[config.mk]
export PLATFORM = ihp-sg13g2
export DESIGN_NAME = dma_responder
export DESIGN_NICKNAME = d
export VERILOG_FILES = /design/src/rtl/dma_pkg.sv /design/src/rtl/dma_fifo.sv /design/src/rtl/dma_responder.sv
export SDC_FILE = /design/constraint.sdc
export NUM_CORES = 1
export LEC_CHECK = 0
export BUFFER_PORTS_ARGS = -buffer_cell sg13g2_buf_2
export CORE_MARGIN = 22
export CORE_UTILIZATION = 50
export CTS_CLUSTER_DIAMETER = 40
export DETAILED_ROUTE_END_ITERATION = 10
export PLACE_DENSITY = 0.73
export SLEW_MARGIN = 20
export SYNTH_ARGS = -nofsm -noshare
export SYNTH_HDL_FRONTEND = slang
export SYNTH_SLANG_ARGS = --single-unit
[constraint.sdc]
create_clock -name clk -period 2.86 [get_ports clk]
set_input_delay 0.572 -clock clk [delete_from_list [all_inputs] [get_ports clk]]
set_output_delay 0.572 -clock clk [all_outputs]
set_load 0.005 [all_outputs]
[src/rtl/dma_pkg.sv]
// Shared types and constants for the DMA responder and its beat FIFO.
package dma_pkg;

    typedef enum logic [1:0] {
        IDLE    = 2'd0,
        COLLECT = 2'd1,
        DRAIN   = 2'd2,
        IRQ     = 2'd3
    } state_t;

    localparam logic [1:0] IRQ_NONE = 2'b00;
    localparam logic [1:0] IRQ_DONE = 2'b01;
    localparam logic [1:0] IRQ_ERR  = 2'b10;

    localparam logic [31:0] CMD_ADDR_DEFAULT = 32'hFFFF_0000;

    typedef struct packed {
        logic [31:0] addr;
        logic [31:0] data;
    } beat_t;

endpackage

[src/rtl/dma_fifo.sv]
// First-word-fall-through beat FIFO with synchronous flush; head is read
// straight from registered storage at the read pointer.
module dma_fifo
    import dma_pkg::*;
#(
    parameter int DEPTH = 4
) (
    input  logic  clk,
    input  logic  rst_n,
    input  logic  push,
    input  logic  pop,
    input  logic  flush,
    input  beat_t din,
    output logic  full,
    output logic  empty,
    output beat_t head
);

    localparam int AW = (DEPTH > 1) ? $clog2(DEPTH) : 1;
    localparam logic [AW:0] FULL_CNT = (AW + 1)'(DEPTH);

    beat_t         mem [DEPTH];
    logic [AW-1:0] wr_ptr;
    logic [AW-1:0] rd_ptr;
    logic [AW:0]   count;
    logic          do_push;
    logic          do_pop;

    assign full    = (count == FULL_CNT);
    assign empty   = (count == '0);
    assign do_push = push && !full;
    assign do_pop  = pop && !empty;
    assign head    = mem[rd_ptr];

    // Pointers wrap naturally because DEPTH is a power of two.
    always_ff @(posedge clk or negedge rst_n) begin
        if (!rst_n) begin
            wr_ptr <= '0;
            rd_ptr <= '0;
            count  <= '0;
        end else if (flush) begin
            wr_ptr <= '0;
            rd_ptr <= '0;
            count  <= '0;
        end else begin
            if (do_push) wr_ptr <= wr_ptr + 1'b1;
            if (do_pop)  rd_ptr <= rd_ptr + 1'b1;
            if (do_push && !do_pop)      count <= count + 1'b1;
            else if (do_pop && !do_push) count <= count - 1'b1;
        end
    end

    always_ff @(posedge clk) begin
        if (do_push && !flush) mem[wr_ptr] <= din;
    end

endmodule

[src/rtl/dma_responder.sv]
// Target-side DMA engine: takes a command beat plus a burst of address/data
// beats from the CPU, buffers them, drains them to a device valid/ready port.
module dma_responder
    import dma_pkg::*;
#(
    parameter int          DEPTH    = 4,
    parameter logic [31:0] CMD_ADDR = CMD_ADDR_DEFAULT
) (
    input  logic        clk,
    input  logic        rst_n,
    input  logic        en,
    input  logic [31:0] memAddr,
    input  logic [31:0] memDataOut,
    input  logic        ack,
    output logic        nextTransaction,
    output logic [1:0]  Interrupt,
    output logic        dev_valid,
    output logic [31:0] dev_addr,
    output logic [31:0] dev_data,
    input  logic        dev_ready
);

    state_t      state;
    logic [15:0] remaining;
    logic [15:0] cmd_len;
    logic        accept;
    logic        is_cmd;
    logic        err;
    logic        push;
    logic        pop;
    logic        full;
    logic        empty;
    beat_t       head;
    beat_t       din;

    assign cmd_len = memDataOut[15:0];
    assign din     = '{addr: memAddr, data: memDataOut};

    always_comb begin
        nextTransaction = (state == IDLE) || ((state == COLLECT) && !full);
        accept          = en && nextTransaction;
        is_cmd          = (memAddr == CMD_ADDR);
        err             = 1'b0;
        // en during IRQ is deliberately harmless; everywhere else a refused beat is an error.
        if (state != IRQ) begin
            if (en && !nextTransaction) begin
                err = 1'b1;
            end else if (accept) begin
                case (state)
                    IDLE:    err = !is_cmd || (cmd_len == 16'd0);
                    COLLECT: err = is_cmd;
                    default: err = 1'b0;
                endcase
            end
        end
        push = accept && (state == COLLECT) && !is_cmd;
    end

    assign pop       = dev_valid && dev_ready;
    assign dev_valid = !empty;
    assign dev_addr  = dev_valid ? head.addr : 32'd0;
    assign dev_data  = dev_valid ? head.data : 32'd0;

    dma_fifo #(
        .DEPTH (DEPTH)
    ) u_fifo (
        .clk   (clk),
        .rst_n (rst_n),
        .push  (push),
        .pop   (pop),
        .flush (err),
        .din   (din),
        .full  (full),
        .empty (empty),
        .head  (head)
    );

    always_ff @(posedge clk or negedge rst_n) begin
        if (!rst_n) begin
            state     <= IDLE;
            remaining <= '0;
            Interrupt <= IRQ_NONE;
        end else if (err) begin
            state     <= IRQ;
            remaining <= '0;
            Interrupt <= IRQ_ERR;
        end else begin
            case (state)
                IDLE: begin
                    if (accept) begin
                        remaining <= cmd_len;
                        state     <= COLLECT;
                    end
                end
                COLLECT: begin
                    if (push) begin
                        remaining <= remaining - 16'd1;
                        if (remaining == 16'd1) state <= DRAIN;
                    end
                end
                DRAIN: begin
                    // An empty FIFO means dev_valid is low, so no pop can be in flight.
                    if (empty) begin
                        Interrupt <= IRQ_DONE;
                        state     <= IRQ;
                    end
                end
                IRQ: begin
                    if (ack) begin
                        Interrupt <= IRQ_NONE;
                        state     <= IDLE;
                    end
                end
                default: state <= IDLE;
            endcase
        end
    end

endmodule

==> results of run 1 <==
==> sequential cells by signal, indices dropped and copies added (netlist names) <==
name           count
u_fifo.mem       256
Interrupt          2
u_fifo.rd_ptr      2
state              2
u_fifo.count       3
remaining         16
u_fifo.wr_ptr      2
==> worst max-delay path: cells and delay by family (launching register included) <==
kind,cells,cell delay [ps]
buffers and inverters,3,630
and+or+nand+nor,1,90
DFF,1,350
muxes,1,340
==> kinds of logic after synthesis <==
logic type,synth area share (%)
AO/OA/AOI/OAI,2.091
XOR/XNOR,0.3486
buffers and inverters,6.392
flip-flops,55.50
multiplexers,28.66
other,0.02905
AND/OR/NAND/NOR,6.980
==> power by group <==
part	switching [mW]	internal (mW)
clock network	1.64	4.52
logic	1.67	2.67
registers	0.599	7.63
==> cell usage after synthesis, types with 4 or more instances <==
cell type	instances	area share (%)
and2_1	6	0.22
inv_1	25	0.54
nand2_1	20	0.58
nand4_1	8	0.35
buf_8	16	1.5
buf_2	6	0.22
dfrbpq_1	283	55
buf_16	15	2.7
buf_1	37	1.1
mux2_1	247	18
nand2b_1	4	0.15
nor2b_1	65	2.4
nor4_1	13	0.57
buf_4	5	0.29
nor3_1	6	0.22
or2_1	6	0.22
mux2_2	12	0.96
nand3_1	21	0.76
nor2_1	16	0.46
or4_1	6	0.35
a21oi_1	16	0.58
a22oi_1	6	0.26
mux4_1	64	9.8
o21ai_1	30	1.1
==> worst paths after layout <==
kind	slack (ps)	depth (start not counted)	from	to
setup / recovery	480	5	u_fifo.rd_ptr[0]	dev_addr[1]
hold / removal	310	2	remaining[10]	remaining[10]
setup reg to reg	950	8	u_fifo.count[1]	u_fifo.mem[1][6]
hold reg to reg	310	2	remaining[10]	remaining[10]
max in group asynchronous	1750	4	rst_n	u_fifo.count[2]
min in group asynchronous	380	1	rst_n	remaining[12]
==> per-stage QoR <==
step           cell area (sq um)  setup WS [ps]  instances  util (%)
3_5_place_dp               27410          212.6       1368     56.01
5_1_grt                    31590          328.3       1486     64.56
3_3_place_gp               27410          222.3       1368     56.01
2_1_floorplan              26830           1041       1212         -
6_report                   31590          482.3       1486     64.56
4_1_cts                    31590          415.6       1486     64.56
==> final cells by class <==
type | count | area share (%)
multi-input combinational | 568 | 30.11
sequential | 283 | 43.88
inverter | 26 | 0.4537
timing repair buffer | 235 | 6.421
clock inverter | 23 | 0.5111
clock buffer | 95 | 12.74
tie | 256 | 5.881
==> layer usage <==
layer	global-route usage (%)	part of all wire, %
Metal4	0.03002	1.4
Metal3	13.17	44
Metal2	20.43	54
Metal5	0	0
==> metrics.txt, run 1 <==
CTS tree=done; min Tclk post-route=2378 ps; Seq/Total Area, Yosys=55.50%; Hold Slack=312.4 ps; Max Slew Vio Count=0; n_taps=0; Yosys cell types=37; Setup crit start kind=flop; fmax=0.4206 GHz; CP max stage delay=350 ps; TritonCTS Sinks=283; vias in the first global route=9494; ANT cells=0; final WL=44.93 mm; Pwr Density=592.9 nW/um^2; Metal2 Routed Length=24.39 mm; final hold violations=0; H-tree levels=4; Starting Density=51.05%; nets=1517; initial antenna violation count=0; VDD IR-drop max=9.335 mV; final total power=18.73 mW; Register Area=13860 sq um; CP endpoint kind=output port; hold_buf cts=0; commonest non-fill, non-tap cells in the layout=283 x dfrbpq_1, 256 x tiehi, 247 x mux2_1; Post-DRT Antenna Nets=0; Worst-Skew Late Latency=390 ps; area delta synth->final=26.47%; cts bufs inserted=78; DR vias/cell=5.734; Metal4 WL=620 microns; run status=finished, violations left; leak pwr=1355 nW; CP required=2290 ps; max_cap viols=0; Top-Level Pins=137; slew margin rel.=81.41%; failing checks=max-fanout violations; Hold WC Path Type=reg2reg; sequence of cells on the critical path=buf_4 -> buf_1 -> mux4_1 -> nor2b_1 -> buf_2; Tcrit/Tclk final=83.14%; Synth Cell Area=24980 sq um; Port Buffers=136; CTS root buf=buf_8; CP max FO=8; #FFs+latches synth=283; global-route wire length before repair=68.88 mm; Worst Tran Pin Value=466.2 ps; Arr. time, crit path=1810 ps; mean area per synthesized cell=26.10 sq um; WL/cell=30.23 microns; Core ar.=48930 sq um; Post-Syn Instances=957; RD Place Congestion=0.5320; 1st-iter DRT viols=331; routed via count=8520; clk slew on worst S/H paths=20 ps; largest buffer count on any clock path=3; main flop type after synthesis=dfrbpq_1; footprint of the multi-input gates=9513 sq um; RSZ-0062 raised after global routing=no; setup bufs post-CTS=0; drt pass-1 iters=4; Setup Skew=7.419 ps; FP Rows=58; critical path's slowest cell=dfrbpq_1; Routed Metal3 length=19.91 mm; yosys warns=1; Setup CP Type=reg2out; Total Negative Setup Slacks=0 ps; placed wire-length estimate=33.16 mm; largest net degree at the start of global routing=17; die area=71570 sq um; fill count=2190; Total GRT Usage=8.219%; commonest non-fill, non-tap cell in the layout=dfrbpq_1; Die H=267.5 microns; chip width=267.5 microns; layout cell share with drive strength beyond 1=19.52%; total grt overflow=0; Post-CTS Resized=0; Finish-stage setup viols=0; Residual DRC=0; max-fanout violation count=1
(Power assumes the default switching activity.)
==> run 2, diff against run 1 <==
--- a/config.mk
+++ b/config.mk
@@ -5,12 +5,13 @@
 export SDC_FILE = /design/constraint.sdc
 export NUM_CORES = 1
 export LEC_CHECK = 0
+export ABC_AREA = 1
 export BUFFER_PORTS_ARGS = -buffer_cell sg13g2_buf_2
 export CORE_MARGIN = 22
 export CORE_UTILIZATION = 50
 export CTS_CLUSTER_DIAMETER = 40
 export DETAILED_ROUTE_END_ITERATION = 10
-export PLACE_DENSITY = 0.73
+export PLACE_DENSITY = 0.76
 export SLEW_MARGIN = 20
 export SYNTH_ARGS = -nofsm -noshare
 export SYNTH_HDL_FRONTEND = slang
==> constraint.sdc (replaced) <==
create_clock -name clk -period 2.1 [get_ports clk]
set_input_delay 0.42 -clock clk [delete_from_list [all_inputs] [get_ports clk]]
set_output_delay 0.42 -clock clk [all_outputs]
set_load 0.005 [all_outputs]
==> metrics.txt, run 2 <==
Setup Skew=5.804 ps; setup ws final=160.8 ps; drt pass-1 iters=7; clk slew on worst S/H paths=20 ps; Setup WS pre-CTS=-64.16 ps; Int Power=19.09 mW; Yosys cell types=27; leak pwr=1360 nW; CTS tree=done; Core ar.=51710 sq um; CTS root buf=buf_8; TritonCTS Sinks=283; H-tree levels=4; ANT cells=0; Sw Ratio=25.27%; Metal2 Routed Length=29.23 mm; n_taps=0; CP max FO=8; cell taking the most area after synthesis=dfrbpq_1; Setup CP Type=reg2out; Clk network pwr share=33.8%; routed via count=12810; VDD IR-drop max=9.967 mV; max reg flops=256; Worst Tran Pin Value=309.9 ps; Setup crit start kind=flop; nets=2327; largest net degree at the start of global routing=17; Seq pwr share=42.6%; 1st-iter DRT viols=659; hold_buf cts=0; Routed Metal3 length=22.87 mm; Residual DRC=0; total grt overflow=0; slew margin rel.=87.64%; crit path buf inv count=4; CP max stage delay=210 ps; die area=74100 sq um; setup bufs post-CTS=0; critical path's slowest cell=buf_1; CP endpoint kind=output port; top-count cell post-synth=o21ai_1; RD Place Congestion=0.5061; critical path endpoint=dev_addr[0]; FP Rows=60; Hold WC Path Type=in2reg; CP required=1680 ps; commonest non-fill, non-tap cells in the layout=351 x o21ai_1, 336 x nand2_1, 282 x dfrbpq_1; Die H=272.2 microns; Total GRT Usage=9.551%; sequence of cells on the critical path=nor2_1 -> inv_1 -> nor2_2 -> buf_2 -> buf_1 -> a21oi_1 -> buf_2; Seq/Total Area, Yosys=53.24%; Arr. time, crit path=1520 ps; final hold violations=0; Port Buffers=136; DR vias/cell=5.572; yosys warns=1; Tcrit/Tclk final=92.34%; Top-Level Pins=137; Max Slew Vio Count=0; placed wire-length estimate=40.32 mm; Finish-stage setup viols=0; Largest Register=u_fifo.mem; Metal4 WL=1.776 mm; delay-heaviest family, CP=buffers and inverters; min Tclk post-route=1939 ps; start of the worst register-to-register path=state[0]; Post-DRT Antenna Nets=0; Synth Cell Area=26040 sq um; Most Frequent Cell on Critical Path=buf_2; chip width=272.2 microns; largest registers=u_fifo.mem: 256 flops, remaining: 16 flops, u_fifo.count: 3 flops; dominant cells by area after synthesis=dfrbpq_1 53%, o21ai_1 12%, nand2_1 9.4%, a21oi_1 4.8%, nand2b_1 4.5%; Post-Syn Instances=1693; mean area per synthesized cell=15.38 sq um; reg2reg end=u_fifo.mem[2][60]; fmax=0.5157 GHz; Synth top cells by count=351 x o21ai_1, 336 x nand2_1, 283 x dfrbpq_1; Worst-Skew Late Latency=390 ps; Comb pwr share=23.6%; Starting Density=50.36%; Reg2Reg Setup Slack=300 ps; RSZ-0062 raised after global routing=yes; Pwr Density=747.2 nW/um^2; WL/cell=23.45 microns; global-route wire length before repair=83.59 mm; max_cap viols=0; cts bufs inserted=77; final total power=25.55 mW; initial antenna violation count=0; Crit path depth=7; main flop type after synthesis=dfrbpq_1; layout cell share with drive strength beyond 1=15.62%; switching power=6.455 mW; vias in the first global route=12850; Post-CTS Resized=4; area delta synth->final=31.30%; largest buffer count on any clock path=3; CP startpoint=u_fifo.count[0]; final WL=53.92 mm; Synth top area share=53.24%; commonest non-fill, non-tap cell in the layout=o21ai_1; failing checks=max-fanout violations; run status=finished, violations left; Top Metal Used=Metal5; #FFs+latches synth=283; max-fanout violation count=1; Worst R2R Path Depth=13
==> run 2: cell types whose count changed after synthesis, sizes merged, moves of 124 or more <==
| cell | previous run | this run |
|---|---|---|
| a21oi | 16 | 140 |
| inv | 26 | 170 |
| mux2 | 259 | 0 |
| nand2 | 21 | 341 |
| nand2b | 4 | 130 |
| o21ai | 30 | 351 |
==> run 2: tightest hold or removal path: stages <==
cell	delay, ps
buf_2	60
inv_1	70
o21ai_1	70
==> run 2: area by class of cell <==
class | instances | area (sq um)
clock buffer | 97 | 4160
inverter | 170 | 970.7
tie | 256 | 1858
sequential | 283 | 13870
timing repair buffer | 347 | 3618
multi-input combinational | 1123 | 9567
clock inverter | 23 | 152.4
fill | 2506 | 17520
==> run 2: power groups by stage <==
stage	Sequential [mW]	Clock, mW	Combinational, mW
global route	11.0	8.91	6.76
floorplan	10.7	0	3.84
detailed placement	10.9	0	5.92
CTS	10.9	8.68	6.04
global placement	10.9	0	5.73
finish	10.9	8.63	6.03
==> run 2: logic make-up after synthesis <==
kind of cell	synth area share [%]
AND/OR/NAND/NOR	19.24
AO/OA/AOI/OAI	17.33
buffers and inverters	9.998
flip-flops	53.24
XOR/XNOR	0.1672
other	0.02787
==> run 2: worst min path at each step <==
stage	start	to	slack [ps]	depth (start not counted)
final	memDataOut[16]	u_fifo.mem[3][16]	260	3
after global routing	memDataOut[16]	u_fifo.mem[3][16]	230	3
after CTS	memDataOut[26]	u_fifo.mem[0][26]	230	3
after detailed placement	u_fifo.mem[1][26]	u_fifo.mem[1][26]	280	2
after global placement	u_fifo.mem[0][16]	u_fifo.mem[0][16]	270	2
after floorplan	u_fifo.mem[1][0]	u_fifo.mem[1][0]	260	2
==> run 2: stage by stage <==
stage                     cells  hold WS (ps)  TNS [ps]  utilization (%)  instance area, sq um
after floorplan            1948         264.5         0                -                 27890
after global placement     2175         274.7         0            57.68                 29830
after detailed placement   2179         277.3    -324.9            57.74                 29860
after CTS                  2299         228.5         0            66.09                 34180
after global routing       2299         230.4    -395.6            66.12                 34190
final                      2299         261.3         0            66.12                 34190
==> run 2: layer usage <==
metal	vias up	global-route usage, %
Metal1	6653	-
Metal2	5844	24.36
Metal3	308	14.66
Metal4	6	0.2599
Metal5	-	0
==> run 3, diff against run 2 <==
--- a/config.mk
+++ b/config.mk
@@ -7,12 +7,15 @@
 export LEC_CHECK = 0
 export ABC_AREA = 1
 export BUFFER_PORTS_ARGS = -buffer_cell sg13g2_buf_2
+export CELL_PAD_IN_SITES_DETAIL_PLACEMENT = 0
+export CELL_PAD_IN_SITES_GLOBAL_PLACEMENT = 2
 export CORE_MARGIN = 22
-export CORE_UTILIZATION = 50
+export CORE_UTILIZATION = 36
 export CTS_CLUSTER_DIAMETER = 40
 export DETAILED_ROUTE_END_ITERATION = 10
-export PLACE_DENSITY = 0.76
+export PLACE_DENSITY = 0.8
 export SLEW_MARGIN = 20
 export SYNTH_ARGS = -nofsm -noshare
 export SYNTH_HDL_FRONTEND = slang
+export SYNTH_HIERARCHICAL = 1
 export SYNTH_SLANG_ARGS = --single-unit
==> constraint.sdc (replaced) <==
create_clock -name clk -period 2.1 [get_ports clk]
set_input_delay 0.42 -clock clk [delete_from_list [all_inputs] [get_ports clk]]
set_output_delay 0.42 -clock clk [all_outputs]
set_load 0.01 [all_outputs]
==> metrics.txt, run 3 <==
run status=finished, violations left; failing checks=max-fanout violations; footprint of the multi-input gates=9486 sq um; drt pass-1 iters=4; Total GRT Usage=7.490%; post-place instance area=29510 sq um; DR vias/cell=5.320; post-layout util=48.60%; hold_buf cts=0; Die H=312.5 microns; Arr. time, crit path=1530 ps; yosys warns=4; Top-Level Pins=137; mean area per synthesized cell=15.87 sq um; VDD IR-drop max=28.96 mV; largest registers=u_fifo/mem: 256 flops, remaining: 16 flops, u_fifo/count: 3 flops; min Tclk post-route=1953 ps; Synth Cell Area=25960 sq um; die area=97670 sq um; chip width=312.5 microns; routed via count=12050; setup ws final=146.7 ps; final WL=55.57 mm; Total Negative Setup Slacks=0 ps; Finish-stage setup viols=0; vias in the first global route=13090; fill count=4199; total grt overflow=0; Max Slew Vio Count=0; max_cap viols=0; Largest Register=u_fifo/mem; Setup crit start kind=flop; Synth top cells by count=443 x nand2_1, 287 x o21ai_1, 283 x dfrbpq_1; cell taking the most area after synthesis=dfrbpq_1; max reg flops=256; Tcrit/Tclk final=93.01%; main flop type after synthesis=dfrbpq_1; placed wire-length estimate=42.94 mm; n_taps=0; RSZ-0062 raised after global routing=yes; FP Rows=70; Worst Tran Pin Value=254.9 ps; Hold WC Path Type=in2reg; Port Buffers=136; #FFs+latches synth=283; Hold Slack=265.0 ps; Yosys cell types=32; Post-DRT Antenna Nets=0; CTS tree=done; Post-Syn Instances=1636; commonest non-fill, non-tap cell in the layout=nand2_1; top-count cell post-synth=nand2_1; slew margin rel.=89.83%; Core ar.=71000 sq um; TritonCTS Sinks=283; Setup WS pre-CTS=16.12 ps; nets=2281; fmax=0.5120 GHz; cts bufs inserted=85; leak pwr=2510 nW; largest buffer count on any clock path=3; Setup Skew=5.606 ps; CP required=1680 ps; Register Area=13870 sq um; clk slew on worst S/H paths=20 ps; largest net degree at the start of global routing=17; RD Place Congestion=0.5238; max-fanout violation count=1; dominant cells by area after synthesis=dfrbpq_1 53%, nand2_1 12%, o21ai_1 10%, a21oi_1 4.9%, buf_8 4.5%; Pwr Density=719.6 nW/um^2; global-route wire length before repair=86.72 mm; CP max FO=7; final instance area=34500 sq um; final hold violations=0; 1st-iter DRT viols=475; H-tree levels=4; commonest non-fill, non-tap cells in the layout=443 x nand2_1, 287 x o21ai_1, 281 x dfrbpq_1; WL/cell=24.53 microns; ANT cells=0; area delta synth->final=32.91%; Worst-Skew Late Latency=400 ps; Setup CP Type=reg2out; CP endpoint kind=output port; Seq/Total Area, Yosys=53.41%; Residual DRC=0; initial antenna violation count=0; CTS root buf=buf_8; layout cell share with drive strength beyond 1=19.56%; Starting Density=36.56%; Synth top area share=53.41%
-- run 3: cell count changes after synthesis, sizes merged, moves of 6 or more --
cell and change:
nand2 +122, nand3 -63, inv -45, nor2 -15
nor3 -6, nand2b -124, nor2b +63, a22oi +67
o21ai -64
-- run 3: report_power, final --
group | switching (mW) | total [mW] | internal [mW]
Clock | 2.48 | 9.58 | 7.10
Combinational | 3.04 | 5.31 | 2.27
Sequential | 0.536 | 9.94 | 9.40
-- run 3: metrics by stage --
stage	instances	total power [mW]
detailed placement	2124	15.30
finish	2265	24.83
CTS	2264	24.99
global placement	2124	15.23
floorplan	1891	13.13
global route	2265	26.03
-- run 3: worst paths after layout --
path / cells after the start / start / slack [ps] / to
worst max register to register: 12 / u_fifo/count[0] / 420 / u_fifo/mem[0][12]
max in group asynchronous: 3 / rst_n / 1340 / u_fifo/count[0]
worst min-delay path: 3 / memAddr[5] / 260 / u_fifo/mem[2][37]
worst min register to register: 2 / u_fifo/mem[2][14] / 280 / u_fifo/mem[2][14]
worst max-delay path: 8 / u_fifo/rd_ptr[0] / 150 / dev_data[17]
min in group asynchronous: 1 / rst_n / 280 / remaining[9]
-- run 3: cells by family (layout without fill, tap and decap cells) --
group                  after synthesis  count (layout)  synth area share, %
other                                1             256              0.02796
AND/OR/NAND/NOR                    604             604                18.07
XOR/XNOR                             6               6               0.3355
AO/OA/AOI/OAI                      501             501                18.06
buffers and inverters              240             614                10.02
flip-flops                         283             283                53.41
multiplexers                         1               1              0.06990
-- run 3: area by class of cell --
class,count,area share [%]
timing repair buffer,349,10.75
tie,256,5.385
multi-input combinational,1112,27.49
clock inverter,34,0.6784
clock buffer,106,13.43
sequential,283,40.19
inverter,125,2.067
-- run 3: worst max-delay path, cell delays in order (launching register included) --
cell and delay [ps]:
dfrbpq_2 250, buf_4 150, buf_2 120, buf_2 110, buf_2 110, a21oi_1 70
a22oi_1 100, nor2b_1 120, buf_2 90
-- run 3: timing repair --
item / 4_1_cts / 5_1_grt
resized for setup: 21 / 23
setup buffers: 0 / 1
setup endpoints to repair: 61 / 46
pin swaps: 0 / 2
hold endpoints to repair: 0 / 0
-- run 3: routing by layer --
layer	up-vias	GRT usage (%)	wire [microns]
Metal5	-	0	0
Metal4	0	0	300
Metal3	68	12.76	25920
Metal2	5409	17.66	29350
Metal1	6572	-	-
